<file path="config.mk">
export PLATFORM = asap7
export DESIGN_NAME = histogram_readout_controller
export DESIGN_NICKNAME = d
export VERILOG_FILES = /design/src/rtl/hist_pkg.sv /design/src/rtl/mem_port_cmd.sv /design/src/rtl/histogram_readout_controller.sv
export SDC_FILE = /design/constraint.sdc
export NUM_CORES = 1
export LEC_CHECK = 0
export BUFFER_PORTS_ARGS = -buffer_cell BUFx2_ASAP7_75t_R
export CORE_MARGIN = 2.5
export CORE_UTILIZATION = 54
export CORNER = TC
export CTS_CLUSTER_SIZE = 24
export DETAILED_ROUTE_END_ITERATION = 12
export PLACE_DENSITY = 0.86
export RECOVER_POWER = 50
export SETUP_SLACK_MARGIN = 30.0
export SLEW_MARGIN = 20
export SYNTH_ARGS = -nofsm -noshare
export SYNTH_HDL_FRONTEND = slang
export SYNTH_SLANG_ARGS = --single-unit
export TNS_END_PERCENT = 10
</file>
<file path="constraint.sdc">
# times in ps, capacitances in fF
create_clock -name clk -period 340 [get_ports clk]
set_input_delay 34 -clock clk [delete_from_list [all_inputs] [get_ports clk]]
set_output_delay 34 -clock clk [all_outputs]
set_load 1 [all_outputs]
</file>
<file path="src/rtl/hist_pkg.sv">
// Shared definitions for the histogram controllers: FSM states, command strobe
// lengths, the header word and the bin-index to DDR2 word-address map.
package hist_pkg;

  localparam int unsigned RD_STROBE_CYC = 3;
  localparam int unsigned WR_STROBE_CYC = 2;
  localparam int unsigned CNT_W         = 2;
  localparam int unsigned ADDR_W        = 30;
  localparam int unsigned DATA_W        = 32;
  localparam int unsigned IDX_MAX_W     = 28;

  localparam logic [DATA_W-1:0] HDR_WORD_DEFAULT = 32'hFFFF_FFFF;

  typedef enum logic [3:0] {
    IDLE,
    HDR,
    RD_REQ,
    RD_HOLD,
    RD_WAIT,
    PUSH,
    CLR_REQ,
    CLR_HOLD,
    CLR_WAIT,
    NEXT,
    DONE
  } state_t;

  // idx[9:0] is X -> addr[11:2], idx[19:10] is Y -> addr[21:12]; upper bits stay zero
  function automatic logic [ADDR_W-1:0] bin_to_addr(input logic [IDX_MAX_W-1:0] idx);
    return {idx, 2'b00};
  endfunction

endpackage

</file>
<file path="src/rtl/mem_port_cmd.sv">
// Issues one strobed DDR2 port command (3-cycle read or 2-cycle write) from a
// single-cycle req pulse and flags cmd_done on the last strobe cycle.
module mem_port_cmd
  import hist_pkg::*;
(
  input  logic clk,
  input  logic reset,
  input  logic req,
  input  logic rw,
  output logic mem_op,
  output logic read_write,
  output logic cmd_done
);

  logic [CNT_W-1:0] cnt;
  logic             active;
  logic             rw_q;

  always_ff @(posedge clk) begin
    if (reset) begin
      mem_op     <= 1'b0;
      read_write <= 1'b1;
      active     <= 1'b0;
      rw_q       <= 1'b1;
      cnt        <= '0;
    end else begin
      mem_op     <= 1'b0;
      read_write <= 1'b1;
      if (req) begin
        mem_op     <= 1'b1;
        read_write <= rw;
        rw_q       <= rw;
        active     <= 1'b1;
        cnt        <= rw ? CNT_W'(RD_STROBE_CYC - 1) : CNT_W'(WR_STROBE_CYC - 1);
      end else if (active) begin
        if (cnt != '0) begin
          mem_op     <= 1'b1;
          read_write <= rw_q;
          cnt        <= cnt - CNT_W'(1);
        end else begin
          active <= 1'b0;
        end
      end
    end
  end

  assign cmd_done = active && (cnt == '0);

endmodule

</file>
<file path="src/rtl/histogram_readout_controller.sv">
// Dumps the DDR2 histogram image into the host transfer FIFO: a header word,
// then every bin in index order, optionally zeroing each bin after it is read.
module histogram_readout_controller
  import hist_pkg::*;
#(
  parameter int unsigned       NUM_BINS_LOG2 = 20,
  parameter logic [DATA_W-1:0] HDR_WORD      = HDR_WORD_DEFAULT
) (
  input  logic              clk,
  input  logic              reset,
  input  logic              start,
  input  logic              clear_en,
  output logic              busy,
  output logic              done,
  input  logic              pX_ready,
  output logic [DATA_W-1:0] pX_data_out,
  input  logic [DATA_W-1:0] pX_data_in,
  input  logic              pX_data_ready,
  output logic [ADDR_W-1:0] pX_addr,
  output logic              pX_read_write,
  output logic              pX_mem_op,
  output logic [DATA_W-1:0] fifo_din,
  output logic              fifo_wr_en,
  input  logic              fifo_full
);

  state_t                   state;
  logic [NUM_BINS_LOG2-1:0] idx;
  logic                     clr_latched;
  logic [DATA_W-1:0]        data;
  logic                     cmd_req;
  logic                     cmd_rw;
  logic                     cmd_done;

  // Command is launched on the same edge the request state sees pX_ready
  assign cmd_req     = pX_ready && ((state == RD_REQ) || (state == CLR_REQ));
  assign cmd_rw      = (state == RD_REQ);
  assign pX_addr     = bin_to_addr(IDX_MAX_W'(idx));
  assign pX_data_out = '0;

  mem_port_cmd u_mem_port_cmd (
    .clk        (clk),
    .reset      (reset),
    .req        (cmd_req),
    .rw         (cmd_rw),
    .mem_op     (pX_mem_op),
    .read_write (pX_read_write),
    .cmd_done   (cmd_done)
  );

  always_ff @(posedge clk) begin
    if (reset) begin
      state       <= IDLE;
      idx         <= '0;
      clr_latched <= 1'b0;
      data        <= '0;
      busy        <= 1'b0;
      done        <= 1'b0;
      fifo_din    <= '0;
      fifo_wr_en  <= 1'b0;
    end else begin
      fifo_wr_en <= 1'b0;
      done       <= 1'b0;
      case (state)
        IDLE: begin
          if (start) begin
            clr_latched <= clear_en;
            idx         <= '0;
            busy        <= 1'b1;
            state       <= HDR;
          end
        end
        HDR: begin
          if (!fifo_full) begin
            fifo_din   <= HDR_WORD;
            fifo_wr_en <= 1'b1;
            state      <= RD_REQ;
          end
        end
        RD_REQ:   if (pX_ready) state <= RD_HOLD;
        RD_HOLD:  if (cmd_done) state <= RD_WAIT;
        RD_WAIT: begin
          if (pX_data_ready) begin
            data  <= pX_data_in;
            state <= PUSH;
          end
        end
        PUSH: begin
          if (!fifo_full) begin
            fifo_din   <= data;
            fifo_wr_en <= 1'b1;
            state      <= clr_latched ? CLR_REQ : NEXT;
          end
        end
        CLR_REQ:  if (pX_ready) state <= CLR_HOLD;
        CLR_HOLD: if (cmd_done) state <= CLR_WAIT;
        CLR_WAIT: if (pX_ready) state <= NEXT;
        NEXT: begin
          if (idx == '1) begin
            state <= DONE;
          end else begin
            idx   <= idx + NUM_BINS_LOG2'(1);
            state <= RD_REQ;
          end
        end
        DONE: begin
          done  <= 1'b1;
          busy  <= 1'b0;
          state <= IDLE;
        end
        default: state <= IDLE;
      endcase
    end
  end

endmodule

</file>
<file path="asap7_excerpts/config.mk">
# Some lines of asap7/config.mk
# The design's config.mk overrides what is set with ?=.
export DONT_USE_CELLS          = *x1p*_ASAP7* *xp*_ASAP7*
export DONT_USE_CELLS          += SDF* ICG*
export IO_PLACER_H             ?= M4
export IO_PLACER_V             ?= M5
export PLACE_DENSITY ?= 0.60
export MIN_ROUTING_LAYER       ?= M2
export MIN_CLK_ROUTING_LAYER   ?= M4
export MAX_ROUTING_LAYER       ?= M7
</file>
<file path="asap7_excerpts/tech.lef">
# Some lines of asap7/lef/asap7_tech_1x_201209.lef
LAYER M2
  TYPE ROUTING ;
  DIRECTION HORIZONTAL ;
  WIDTH 0.018 ;
  PITCH 0.045 0.036 ;
END M2
LAYER M3
  TYPE ROUTING ;
  DIRECTION VERTICAL ;
  PITCH 0.036 ;
  WIDTH 0.018 ;
END M3
LAYER M4
  TYPE ROUTING ;
  DIRECTION HORIZONTAL ;
  PITCH 0.048 ;
  WIDTH 0.024 ;
END M4
LAYER M5
  TYPE ROUTING ;
  DIRECTION VERTICAL ;
  PITCH 0.048 ;
  WIDTH 0.024 ;
END M5
LAYER M6
  TYPE ROUTING ;
  DIRECTION HORIZONTAL ;
  PITCH 0.064 ;
  WIDTH 0.032 ;
END M6
LAYER M7
  TYPE ROUTING ;
  DIRECTION VERTICAL ;
  PITCH 0.064 ;
  WIDTH 0.032 ;
  TYPE ROUTING ;
  DIRECTION VERTICAL ;
END M7
# Some lines of asap7/lef/asap7sc7p5t_28_R_1x_220121a.lef
SITE asap7sc7p5t
  CLASS CORE ;
  SIZE 0.054 BY 0.270 ;
END asap7sc7p5t
</file>
<file path="asap7_excerpts/setRC.tcl">
# Some lines of asap7/setRC.tcl
# Resistance in kohm and capacitance in fF, per um of wire. Final timing uses extracted values instead.
set_layer_rc -layer M2 -resistance 4.62311E-02 -capacitance 1.84542E-01
set_layer_rc -layer M3 -resistance 3.63251E-02 -capacitance 1.53955E-01
set_layer_rc -layer M4 -resistance 2.03083E-02 -capacitance 1.89434E-01
set_layer_rc -layer M5 -resistance 1.93005E-02 -capacitance 1.71593E-01
set_layer_rc -layer M6 -resistance 1.18619E-02 -capacitance 1.76146E-01
set_layer_rc -layer M7 -resistance 1.25311E-02 -capacitance 1.47030E-01
set_wire_rc -signal -resistance 3.23151E-02 -capacitance 1.73323E-01
set_wire_rc -clock -resistance 5.13971E-02 -capacitance 1.44549E-01
</file>
<file path="asap7_excerpts/cells.lib">
/* An excerpt, not the whole library; the values are those that the flow read. It holds, for a
   selection of cell families, the type with the most instances after synthesis of run 1. Some cells
   of the worst setup path after synthesis of run 1 are included. Delay tables are given for some
   arcs of that path. Units and nominal conditions, the same in each file, are given once.
   Everything else is left out. */
/* asap7/lib/NLDM/asap7sc7p5t_INVBUF_RVT_TT_nldm_220122.lib.gz */
library (asap7sc7p5t_INVBUF_RVT_TT_nldm_211120) {
  delay_model : table_lookup;
  capacitive_load_unit (1,ff);
  leakage_power_unit : "1pW";
  time_unit : "1ps";
  voltage_unit : "1V";
  nom_temperature : 25;
  nom_voltage : 0.7;
  operating_conditions (PVT_0P7V_25C) {
    process : 1;
    temperature : 25;
    voltage : 0.7;
  }
  lu_table_template (delay_template_7x7_x1) {
    variable_1 : input_net_transition;
    variable_2 : total_output_net_capacitance;
  }
  cell (BUFx12f_ASAP7_75t_R) {
    area : 0.26244;
    pin (Y) {
      direction : output;
      function : "A";
      timing () {
        related_pin : "A";
        timing_sense : positive_unate;
        timing_type : combinational;
        cell_fall (delay_template_7x7_x1) {
          index_1 ("5, 10, 20, 40, 80, 160, 320");
          index_2 ("5.76, 11.52, 23.04, 46.08, 92.16, 184.32, 368.64");
          values ( \
            "16.2531, 18.6136, 22.5512, 29.5339, 42.7988, 68.9533, 121.104", \
            "18.1214, 20.4883, 24.4453, 31.4325, 44.7167, 70.8636, 122.995", \
            "21.6225, 23.9807, 27.9103, 34.9016, 48.1752, 74.3416, 126.496", \
            "27.5888, 30.0249, 34.0631, 41.1239, 54.4568, 80.5981, 132.747", \
            "35.7581, 38.3931, 42.6129, 49.87, 63.2443, 89.4197, 141.538", \
            "46.9161, 49.8208, 54.4359, 61.9201, 75.4442, 101.596, 153.748", \
            "62.2664, 65.6266, 70.7808, 78.7848, 92.6449, 118.666, 170.649" \
          );
        }
      }
    }
    pin (A) {
      direction : input;
      capacitance : 2.34288;
      rise_capacitance : 2.34288;
      fall_capacitance : 2.34141;
    }
  }
  cell (BUFx2_ASAP7_75t_R) {
    area : 0.0729;
    leakage_power () {
      value : 136.426;
    }
    pin (Y) {
      direction : output;
      function : "A";
    }
    pin (A) {
      direction : input;
      capacitance : 0.534279;
      rise_capacitance : 0.534279;
      fall_capacitance : 0.53423;
    }
  }
  cell (INVx1_ASAP7_75t_R) {
    area : 0.04374;
    leakage_power () {
      value : 51.1588;
    }
    pin (Y) {
      direction : output;
      function : "!A";
    }
    pin (A) {
      direction : input;
      capacitance : 0.619928;
      rise_capacitance : 0.619928;
      fall_capacitance : 0.619647;
    }
  }
}
/* asap7/lib/NLDM/asap7sc7p5t_OA_RVT_TT_nldm_211120.lib.gz */
library (asap7sc7p5t_OA_RVT_TT_nldm_211120) {
  cell (OA211x2_ASAP7_75t_R) {
    area : 0.11664;
    leakage_power () {
      value : 158.446;
    }
    pin (Y) {
      direction : output;
      function : "(A1 * B * C) + (A2 * B * C)";
    }
    pin (A1) {
      direction : input;
      capacitance : 0.488092;
      rise_capacitance : 0.483123;
      fall_capacitance : 0.488092;
    }
    pin (A2) {
      direction : input;
      capacitance : 0.516908;
      rise_capacitance : 0.516651;
      fall_capacitance : 0.516908;
    }
    pin (B) {
      direction : input;
      capacitance : 0.393812;
      rise_capacitance : 0.393812;
      fall_capacitance : 0.387549;
    }
    pin (C) {
      direction : input;
      capacitance : 0.404454;
      rise_capacitance : 0.404454;
      fall_capacitance : 0.395856;
    }
  }
}
/* asap7/lib/NLDM/asap7sc7p5t_SEQ_RVT_TT_nldm_220123.lib */
library (asap7sc7p5t_SEQ_RVT_TT_nldm_220123) {
  lu_table_template (delay_template_7x7) {
    variable_1 : input_net_transition;
    variable_2 : total_output_net_capacitance;
  }
  cell (DFFHQNx1_ASAP7_75t_R) {
    area : 0.2916;
    leakage_power () {
      value : 229.737;
    }
    pin (QN) {
      direction : output;
      function : "IQN";
      timing () {
        related_pin : "CLK";
        timing_sense : non_unate;
        timing_type : rising_edge;
        cell_fall (delay_template_7x7) {
          index_1 ("5, 10, 20, 40, 80, 160, 320");
          index_2 ("0.72, 1.44, 2.88, 5.76, 11.52, 23.04, 46.08");
          values ( \
            "45.3965, 50.6291, 58.9449, 71.3712, 92.0028, 130.155, 205.035", \
            "47.1353, 52.3665, 60.6831, 73.1098, 93.7363, 131.906, 206.78", \
            "50.4067, 55.6394, 63.9543, 76.3841, 97.0178, 135.181, 210.049", \
            "56.0443, 61.2689, 69.5821, 82.014, 102.663, 140.816, 215.688", \
            "63.7522, 69.0054, 77.3232, 89.7627, 110.403, 148.556, 223.446", \
            "74.2208, 79.4393, 87.7537, 100.194, 120.85, 159.017, 233.905", \
            "88.24, 93.4425, 101.744, 114.199, 134.848, 173.039, 247.907" \
          );
        }
      }
    }
    pin (CLK) {
      direction : input;
      capacitance : 0.474736;
      rise_capacitance : 0.474467;
      fall_capacitance : 0.474736;
    }
    pin (D) {
      direction : input;
      capacitance : 0.558822;
      rise_capacitance : 0.558822;
      fall_capacitance : 0.555706;
    }
    ff (IQN,IQNN) {
      clocked_on : "CLK";
      next_state : "!D";
    }
  }
}
/* asap7/lib/NLDM/asap7sc7p5t_SIMPLE_RVT_TT_nldm_211120.lib.gz */
library (asap7sc7p5t_SIMPLE_RVT_TT_nldm_211120) {
  lu_table_template (delay_template_7x7_x1) {
    variable_1 : input_net_transition;
    variable_2 : total_output_net_capacitance;
  }
  cell (NAND2x1_ASAP7_75t_R) {
    area : 0.08748;
    pin (Y) {
      direction : output;
      function : "(!A) + (!B)";
      timing () {
        related_pin : "A";
        timing_sense : negative_unate;
        timing_type : combinational;
        cell_rise (delay_template_7x7_x1) {
          index_1 ("5, 10, 20, 40, 80, 160, 320");
          index_2 ("0.72, 1.44, 2.88, 5.76, 11.52, 23.04, 46.08");
          values ( \
            "10.3771, 13.3413, 19.1228, 30.5845, 53.379, 98.8811, 189.833", \
            "12.0925, 15.154, 20.9162, 32.3863, 55.2153, 100.62, 191.583", \
            "15.7507, 18.7545, 24.5881, 36.0576, 58.8838, 104.254, 195.214", \
            "21.3315, 25.3203, 32.1452, 43.7216, 66.2966, 111.945, 202.613", \
            "29.1912, 34.8475, 43.9521, 58.3469, 81.6269, 126.7, 217.199", \
            "40.4332, 48.1528, 60.5689, 80.4883, 110.823, 157.212, 247.532", \
            "57.4361, 67.6185, 84.5849, 111.54, 153.242, 214.379, 309.309" \
          );
        }
      }
    }
    pin (A) {
      direction : input;
      capacitance : 0.990183;
      rise_capacitance : 0.990183;
      fall_capacitance : 0.953971;
    }
    pin (B) {
      direction : input;
      capacitance : 0.990331;
      rise_capacitance : 0.988843;
      fall_capacitance : 0.990331;
    }
  }
}
</file>
* Cells and area after synthesis of run 1, for the excerpt's cell types
** Cells by type
- INVx1 :: count 101, area 4.418 µm²
- DFFHQNx1 :: count 97, area 28.285 µm²
- OA211x2 :: count 74, area 8.631 µm²
- BUFx2 :: count 69, area 5.030 µm²
- NAND2x1 :: count 38, area 3.324 µm²
- BUFx12f :: count 1, area 0.262 µm²
- other types (28) :: count 152, area 15.921 µm²
- total :: count 532, area 65.872 µm²

* Slew, load and delay along the worst setup path after synthesis of run 1
OpenSTA, ideal clock, no wires.
** Launch
- Path kind :: flip-flop to flip-flop
- Launch clock arrival :: 0.0 ps
** Arcs
- DFFHQNx1 :: arc CLK -> QN, edge in and out rise -> fall, input transition 0.0 ps, fanout 5, load 3.39 fF, arc delay 59.4 ps, output arrival 59.4 ps
- OR4x1 :: arc A -> Y, edge in and out fall -> fall, input transition 38.2 ps, fanout 1, load 1.20 fF, arc delay 42.8 ps, output arrival 102.2 ps
- BUFx6f :: arc A -> Y, edge in and out fall -> fall, input transition 17.7 ps, fanout 8, load 5.61 fF, arc delay 22.6 ps, output arrival 124.8 ps
- OR3x2 :: arc A -> Y, edge in and out fall -> fall, input transition 11.2 ps, fanout 7, load 4.13 fF, arc delay 41.1 ps, output arrival 165.9 ps
- OA31x2 :: arc A1 -> Y, edge in and out fall -> fall, input transition 23.7 ps, fanout 7, load 6.15 fF, arc delay 38.3 ps, output arrival 204.2 ps
- BUFx12f :: arc A -> Y, edge in and out fall -> fall, input transition 28.7 ps, fanout 10, load 7.78 fF, arc delay 25.1 ps, output arrival 229.2 ps
- NAND2x1 :: arc A -> Y, edge in and out fall -> rise, input transition 10.4 ps, fanout 1, load 0.55 fF, arc delay 11.5 ps, output arrival 240.7 ps
- AND3x2 :: arc B -> Y, edge in and out rise -> rise, input transition 12.2 ps, fanout 1, load 0.56 fF, arc delay 27.0 ps, output arrival 267.7 ps
** At the end point
- Arrival time :: 267.7 ps
- Required time :: 319.9 ps
- Setup slack :: 52.1 ps

==> run_results.csv, run 1 <==
group,metric,value,unit
outcome,status,"completed",
finish,syn_to_final_growth,16.5,%
drt,drc,0,
floorplanning,io_pins,138,
critical_path,worst-path-max-fanout,64,
drt,drt_first_pass_iters,4,
hold_path,min_path_type,"in -> reg",
logic_synthesis,async_flop_share,0,%
critical_path,r2r_slack,15,ps
sta,hold_ws,11.0,ps
drt,wl_m4,187,microns
sta,skew,5.46,ps
hold_path,min_to,"data[25]$_SDFFE_PP0P_",
pwr,switching_share,32.0,%
global_routing,grt_pass1_wl,2330,microns
floorplanning,die_x,16.0,microns
clocking,clk_pin_slew_worst_paths,31,ps
clocking,cts_root_buffer,"BUFx4",
finish,num-nets-final,690,
pwr,irDropWorstVdd,6.32,mV
finish,drive_gt1_share,41.0,%
logic_synthesis,avgSynthCellArea,0.124,sq um
floorplanning,start_util,55.6,%
global_routing,grt-ovfl-total,0,
finish,antenna_cells,0,
sta,tightestPinTransition,152,ps
pwr,total_power,972,uW
critical_path,required,395,ps
logic_synthesis,synth-seq-area-share,42.9,%
drt,m2Wirelength,507,microns
drt,wl,1510,microns
pwr,powerDensity,12700,nW/um^2
drt,wl_per_cell,2.06,microns
critical_path,reg2reg_to,"data[8]$_SDFFE_PP0P_",
clocking,clock_sinks,97,
sta,hold_violations,0,
logic_synthesis,synth_top_area_share,42.9,%
critical_path,worstSetupPathType,"reg -> reg",
sta,timing.final.crit_share,95.4,%
logic_synthesis,synth_cell_types,34,
drt,wl_m3,705,microns
sta,setup_violations,0,
place,gp_congestion,0.537,
clocking,cts_tree,"done",
sta,fmax,3.08,GHz
logic_synthesis,ys_top_cells_by_area,"DFFHQNx1 (43%), OA211x2 (13%), BUFx2 (7.6%)",
pwr,p_seq_share,45.5,%
hold_path,min_path_cells,3,
place,dp_hpwl,1110,microns
critical_path,r2r-start,"state[2]$_SDFFE_PP0P_",
sta,relSlewSlack,52.4,%
drt,ant_nets,0,
logic_synthesis,synth_cells,532,
sta,drv_slew,0,
floorplanning,dieArea,257,sq um
clocking,cts_buffers,9,
clocking,htreeDepth,3,
floorplanning,die_h,16.0,microns
logic_synthesis,netlist_area,65.9,sq um
pwr,intPower,661,uW
drt,drt-initial-drc-count,162,
global_routing,grt_usage,6.89,%
critical_path,crit_path_end_kind,"flop",
pwr,p_comb_share,31.1,%
sta,rsz0062_at_grt,"true",
floorplanning,rows,40,
logic_synthesis,dominantRegCellSynth,"DFFHQNx1",
finish,final_common_cell,"BUFx2",
logic_synthesis,synth_top_cell_by_area,"DFFHQNx1",
critical_path,worstRegToRegCells,5,
hold_path,worstHoldStart,"pX_data_in[25]",
drt,routed_via_density,6.65,
logic_synthesis,ys.warnings.count,1,
pwr,p_clk_share,23.4,%
floorplanning,core,118,sq um
finish,final_cell_mix,"BUFx2 (134), INVx1 (101), DFFHQNx1 (97)",
critical_path,arrival,379,ps
place,io_buffers,95,
sta,setup_tns,0,ps
logic_synthesis,ys_seq_elements,97,
pwr,p_switching,311,uW
sta,min_period,325,ps
drt,vias,4895,
global_routing,grt_max_degree,65,
global_routing,grt_pass1_vias,4582,
critical_path,cp-start-kind,"flop",
pwr,p_leak,70.2,nW
critical_path,startpoint,"state[2]$_SDFFE_PP0P_",
run,maxCapViolations,0,
clocking,clockBufferDepth,2,
finish,nFillCells,615,
clocking,insertion_delay,67,ps
==> metal layers <==
metal  vias to the layer above  part of all wire (%)  GRT usage (%)
M1                        1930                     -              -
M2                        2521                    34           13.3
M3                         348                    47           13.3
M4                          96                    12           3.75
M5                           0                   7.5           3.54
M6                           0                     0              0
M7                           -                     0              0
==> power by group through the flow <==
stage	Clock (mW)	Sequential (mW)	Combinational, mW
4_1_cts	0.229	0.444	0.294
2_1_floorplan	0	0.452	0.245
6_report	0.228	0.442	0.302
3_3_place_gp	0	0.459	0.282
3_5_place_dp	0	0.460	0.286
5_1_grt	0.240	0.444	0.318
==> critical path, stage by stage (launching register included) <==
cell and delay [ps]:
DFFHQNx1 61, BUFx2 56, OR5x1 60, BUFx6f 32
NAND2x1 30, OA211x2 31
==> cell families after synthesis <==
logic type | synth area share [%]
compound gates | 22.4
buf+inv | 15.8
flops | 42.9
other cells | 0.0664
simple gates | 18.8
==> layout make-up <==
class,instances,area (sq um),share of cell area (%)
flip-flops and latches,97,28.3,36.9
repair buffers,143,10.6,13.8
inverters,103,4.53,5.91
tie cells,42,1.84,2.39
multi-input cells,255,27.0,35.2
clock buffers,12,1.68,2.19
well taps,80,2.33,3.04
clock inverters,4,0.467,0.608
==> per-stage QoR <==
stage	cell area [sq um]	std cells	setup slack (ps)	util, %
6_report	76.7	736	15.5	64.8
5_1_grt	76.7	736	14.9	64.8
4_1_cts	76.6	731	32.5	64.7
3_5_place_dp	72.0	682	32.3	60.8
3_3_place_gp	72.0	682	35.9	60.8
2_1_floorplan	67.7	573	52.1	-
==> worst max path at each step <==
stage	endpoint	slack (ps)	depth (start not counted)
floorplan	idx[15]$_SDFFE_PP0P_	52	7
global placement	idx[15]$_SDFFE_PP0P_	36	5
detailed placement	idx[5]$_SDFFE_PP0P_	32	5
CTS	idx[2]$_SDFFE_PP0P_	33	5
global route	data[9]$_SDFFE_PP0P_	15	5
finish	data[8]$_SDFFE_PP0P_	15	5
==> flip-flops by register name, indices dropped and copies added, names as in the netlist <==
| signal | flops |
|---|---|
| u_mem_port_cmd.read_write | 1 |
| busy | 1 |
| clr_latched | 1 |
| done | 1 |
| fifo_din | 32 |
| idx | 20 |
| fifo_wr_en | 1 |
| u_mem_port_cmd.mem_op | 1 |
| u_mem_port_cmd.cnt | 2 |
| u_mem_port_cmd.rw_q | 1 |
| data | 32 |
| state | 4 |
==> cells in the mapped netlist (2+ instances only) <==
master	instances
DFFHQNx1	97
OAI21x1	5
AO32x1	2
NAND2x1	38
AND3x1	10
OA21x2	6
AND3x2	5
INVx1	101
AO21x1	15
AND4x1	3
AND2x2	10
BUFx3	5
NOR2x1	9
INVx2	2
BUFx2	69
AOI21x1	4
NOR3x1	3
AO221x1	8
OR3x2	2
OA211x2	74
AO31x2	2
OR3x1	34
OR2x2	4
OR4x1	9
AOI211x1	5
OR4x2	2
==> what timing repair did <==
action                                 4_1_cts  5_1_grt
pin swaps                                    0        1
endpoints found under the hold margin       33        0
setup endpoints to repair                    2       13
setup buffers                                0        5
hold buffers                                33        0
resized for setup                            1        0
Power figures use the tool's default switching activity.
==> run 2, diff against run 1 <==
==> constraint.sdc (replaced) <==
# times in ps, capacitances in fF
create_clock -name clk -period 340 [get_ports clk]
set_input_delay 68 -clock clk [delete_from_list [all_inputs] [get_ports clk]]
set_output_delay 68 -clock clk [all_outputs]
set_load 1 [all_outputs]
==> run_results.csv, run 2 (synthesis results as in run 1) <==
group,metric,value,unit
finish,drive_gt1_share,38.1,%
sta,rsz0062_at_grt,"true",
drt,vias,4745,
global_routing,grt_max_degree,65,
finish,syn_to_final_growth,12.9,%
finish,instances_no_fill,702,
clocking,clk_pin_slew_worst_paths,28,ps
critical_path,startpoint,"state[2]$_SDFFE_PP0P_",
floorplanning,start_util,55.6,%
global_routing,grt-ovfl-total,0,
sta,min_period,308,ps
sta,timing.final.crit_share,90.5,%
place,dpl.cell_count,682,
drt,drc,0,
floorplanning,io_pins,138,
hold_path,min_path_type,"in -> reg",
hold_path,worstHoldStart,"pX_data_in[28]",
place,gp_congestion,0.546,
finish,final_cell_mix,"INVx1 (101), BUFx2 (101), DFFHQNx1 (96)",
clocking,cts_tree,"done",
place,io_buffers,95,
drt,drt_first_pass_iters,6,
clocking,clockBufferDepth,2,
floorplanning,die_h,16.0,microns
drt,wl_per_cell,2.05,microns
critical_path,worstRegToRegCells,6,
outcome,status,"completed",
drt,ant_nets,0,
critical_path,r2r_slack,32,ps
floorplanning,dieArea,257,sq um
clocking,htreeDepth,3,
sta,hold_ws,30.0,ps
sta,setup_tns,0,ps
floorplanning,die_x,16.0,microns
critical_path,endpoint,"idx[1]$_SDFFE_PP0P_",
sta,setup_violations,0,
sta,hold_violations,0,
critical_path,worstSetupPathType,"reg -> reg",
pwr,p_leak,68.2,nW
pwr,irDropWorstVdd,6.68,mV
critical_path,reg2reg_to,"idx[1]$_SDFFE_PP0P_",
floorplanning,rows,40,
clocking,clock_sinks,97,
clocking,cts_buffers,9,
finish,num-nets-final,656,
finish,nFillCells,613,
clocking,cts_root_buffer,"BUFx4",
floorplanning,core,118,sq um
finish,antenna_cells,0,
sta,fmax,3.25,GHz
critical_path,worst-path-max-fanout,16,
finish,multi_input_area,27.0,sq um
drt,drt-initial-drc-count,176,
sta,skew,3.98,ps
run,maxCapViolations,0,
place,dp_hpwl,1080,microns
finish,reg_top3,"data x32, fifo_din x32, idx x20",
sta,drv_slew,0,
critical_path,required,394,ps
global_routing,grt_pass1_vias,4292,
critical_path,crit_path_end_kind,"flop",
drt,routed_via_density,6.76,
critical_path,r2r-start,"state[2]$_SDFFE_PP0P_",
sta,tightestPinTransition,118,ps
sta,relSlewSlack,63.1,%
clocking,insertion_delay,66,ps
drt,wl,1440,microns
global_routing,grt_usage,6.48,%
global_routing,grt_pass1_wl,2190,microns
pwr,powerDensity,12900,nW/um^2
critical_path,arrival,361,ps
critical_path,cp-start-kind,"flop",
finish,regArea,28.3,sq um
[run 2: cell types whose count changed in the layout (fill, tap and decap cells not counted)]
cell      delta
BUFx2       -33
NAND2x2      +1
BUFx10       +2
INVx3        +2
NAND2x1      -1
INVx6        -1
INVx8        -1
DFFHQNx2     +1
INVx5        -2
BUFx4f       -1
DFFHQNx1     -1
[run 2: per-stage QoR]
step                power (mW)  utilization, %  area [sq um]  setup WS [ps]
finish                   0.962            62.8          74.4           32.2
global route             0.993            62.8          74.4           24.6
CTS                      0.963            62.7          74.2           32.9
detailed placement       0.745            60.8          72.0           31.3
global placement         0.741            60.8          72.0           35.7
floorplan                0.696               -          67.7           52.1
[run 2: per-layer routing]
| layer | share of wire [%] | global-route usage [%] | vias up | wire [microns] |
|---|---|---|---|---|
| M1 | - | - | 1862 | - |
| M7 | 0 | 0 | - | 0 |
| M3 | 44 | 11.3 | 372 | 629 |
| M4 | 15 | 4.86 | 105 | 222 |
| M2 | 32 | 12.1 | 2406 | 457 |
| M6 | 0 | 0 | 0 | 0 |
| M5 | 8.8 | 3.91 | 0 | 127 |
[run 2: area by class of cell]
cell class / count / area share [%]
tie cells: 42 / 2.47
clock inverters: 2 / 0.196
well taps: 80 / 3.14
clock buffers: 14 / 2.75
repair buffers: 109 / 10.9
multi-input cells: 255 / 36.4
flip-flops and latches: 97 / 38.1
inverters: 103 / 6.10
[run 2: power breakdown]
group	internal [mW]	total (mW)	switching, mW	leakage, nW
clock network	0.119	0.230	0.111	2.93
registers	0.419	0.442	0.0234	21.4
logic	0.131	0.290	0.159	43.8
total	0.669	0.962	0.293	68.2
[run 2: how the worst min path moves through the flow]
stage | end | cells after the start | slack, ps
6_report | data[28]$_SDFFE_PP0P_ | 2 | 30
5_1_grt | data[26]$_SDFFE_PP0P_ | 2 | 24
4_1_cts | data[28]$_SDFFE_PP0P_ | 2 | 28
3_5_place_dp | u_mem_port_cmd.rw_q$_SDFFE_PP1P_ | 1 | 53
3_3_place_gp | u_mem_port_cmd.rw_q$_SDFFE_PP1P_ | 1 | 50
2_1_floorplan | u_mem_port_cmd.rw_q$_SDFFE_PP1P_ | 1 | 49
[run 2: repair_timing]
action	in CTS	in global routing
resized for setup	1	2
setup buffers	0	4
endpoints found under the setup margin	3	29
hold buffers	0	0
[run 2: worst max-delay path: stages (launching register included)]
cell and delay [ps]:
DFFHQNx1 61, BUFx2 27, AND5x1 65, AO21x1 26
OA31x2 55, AO21x1 30, AND3x2 28
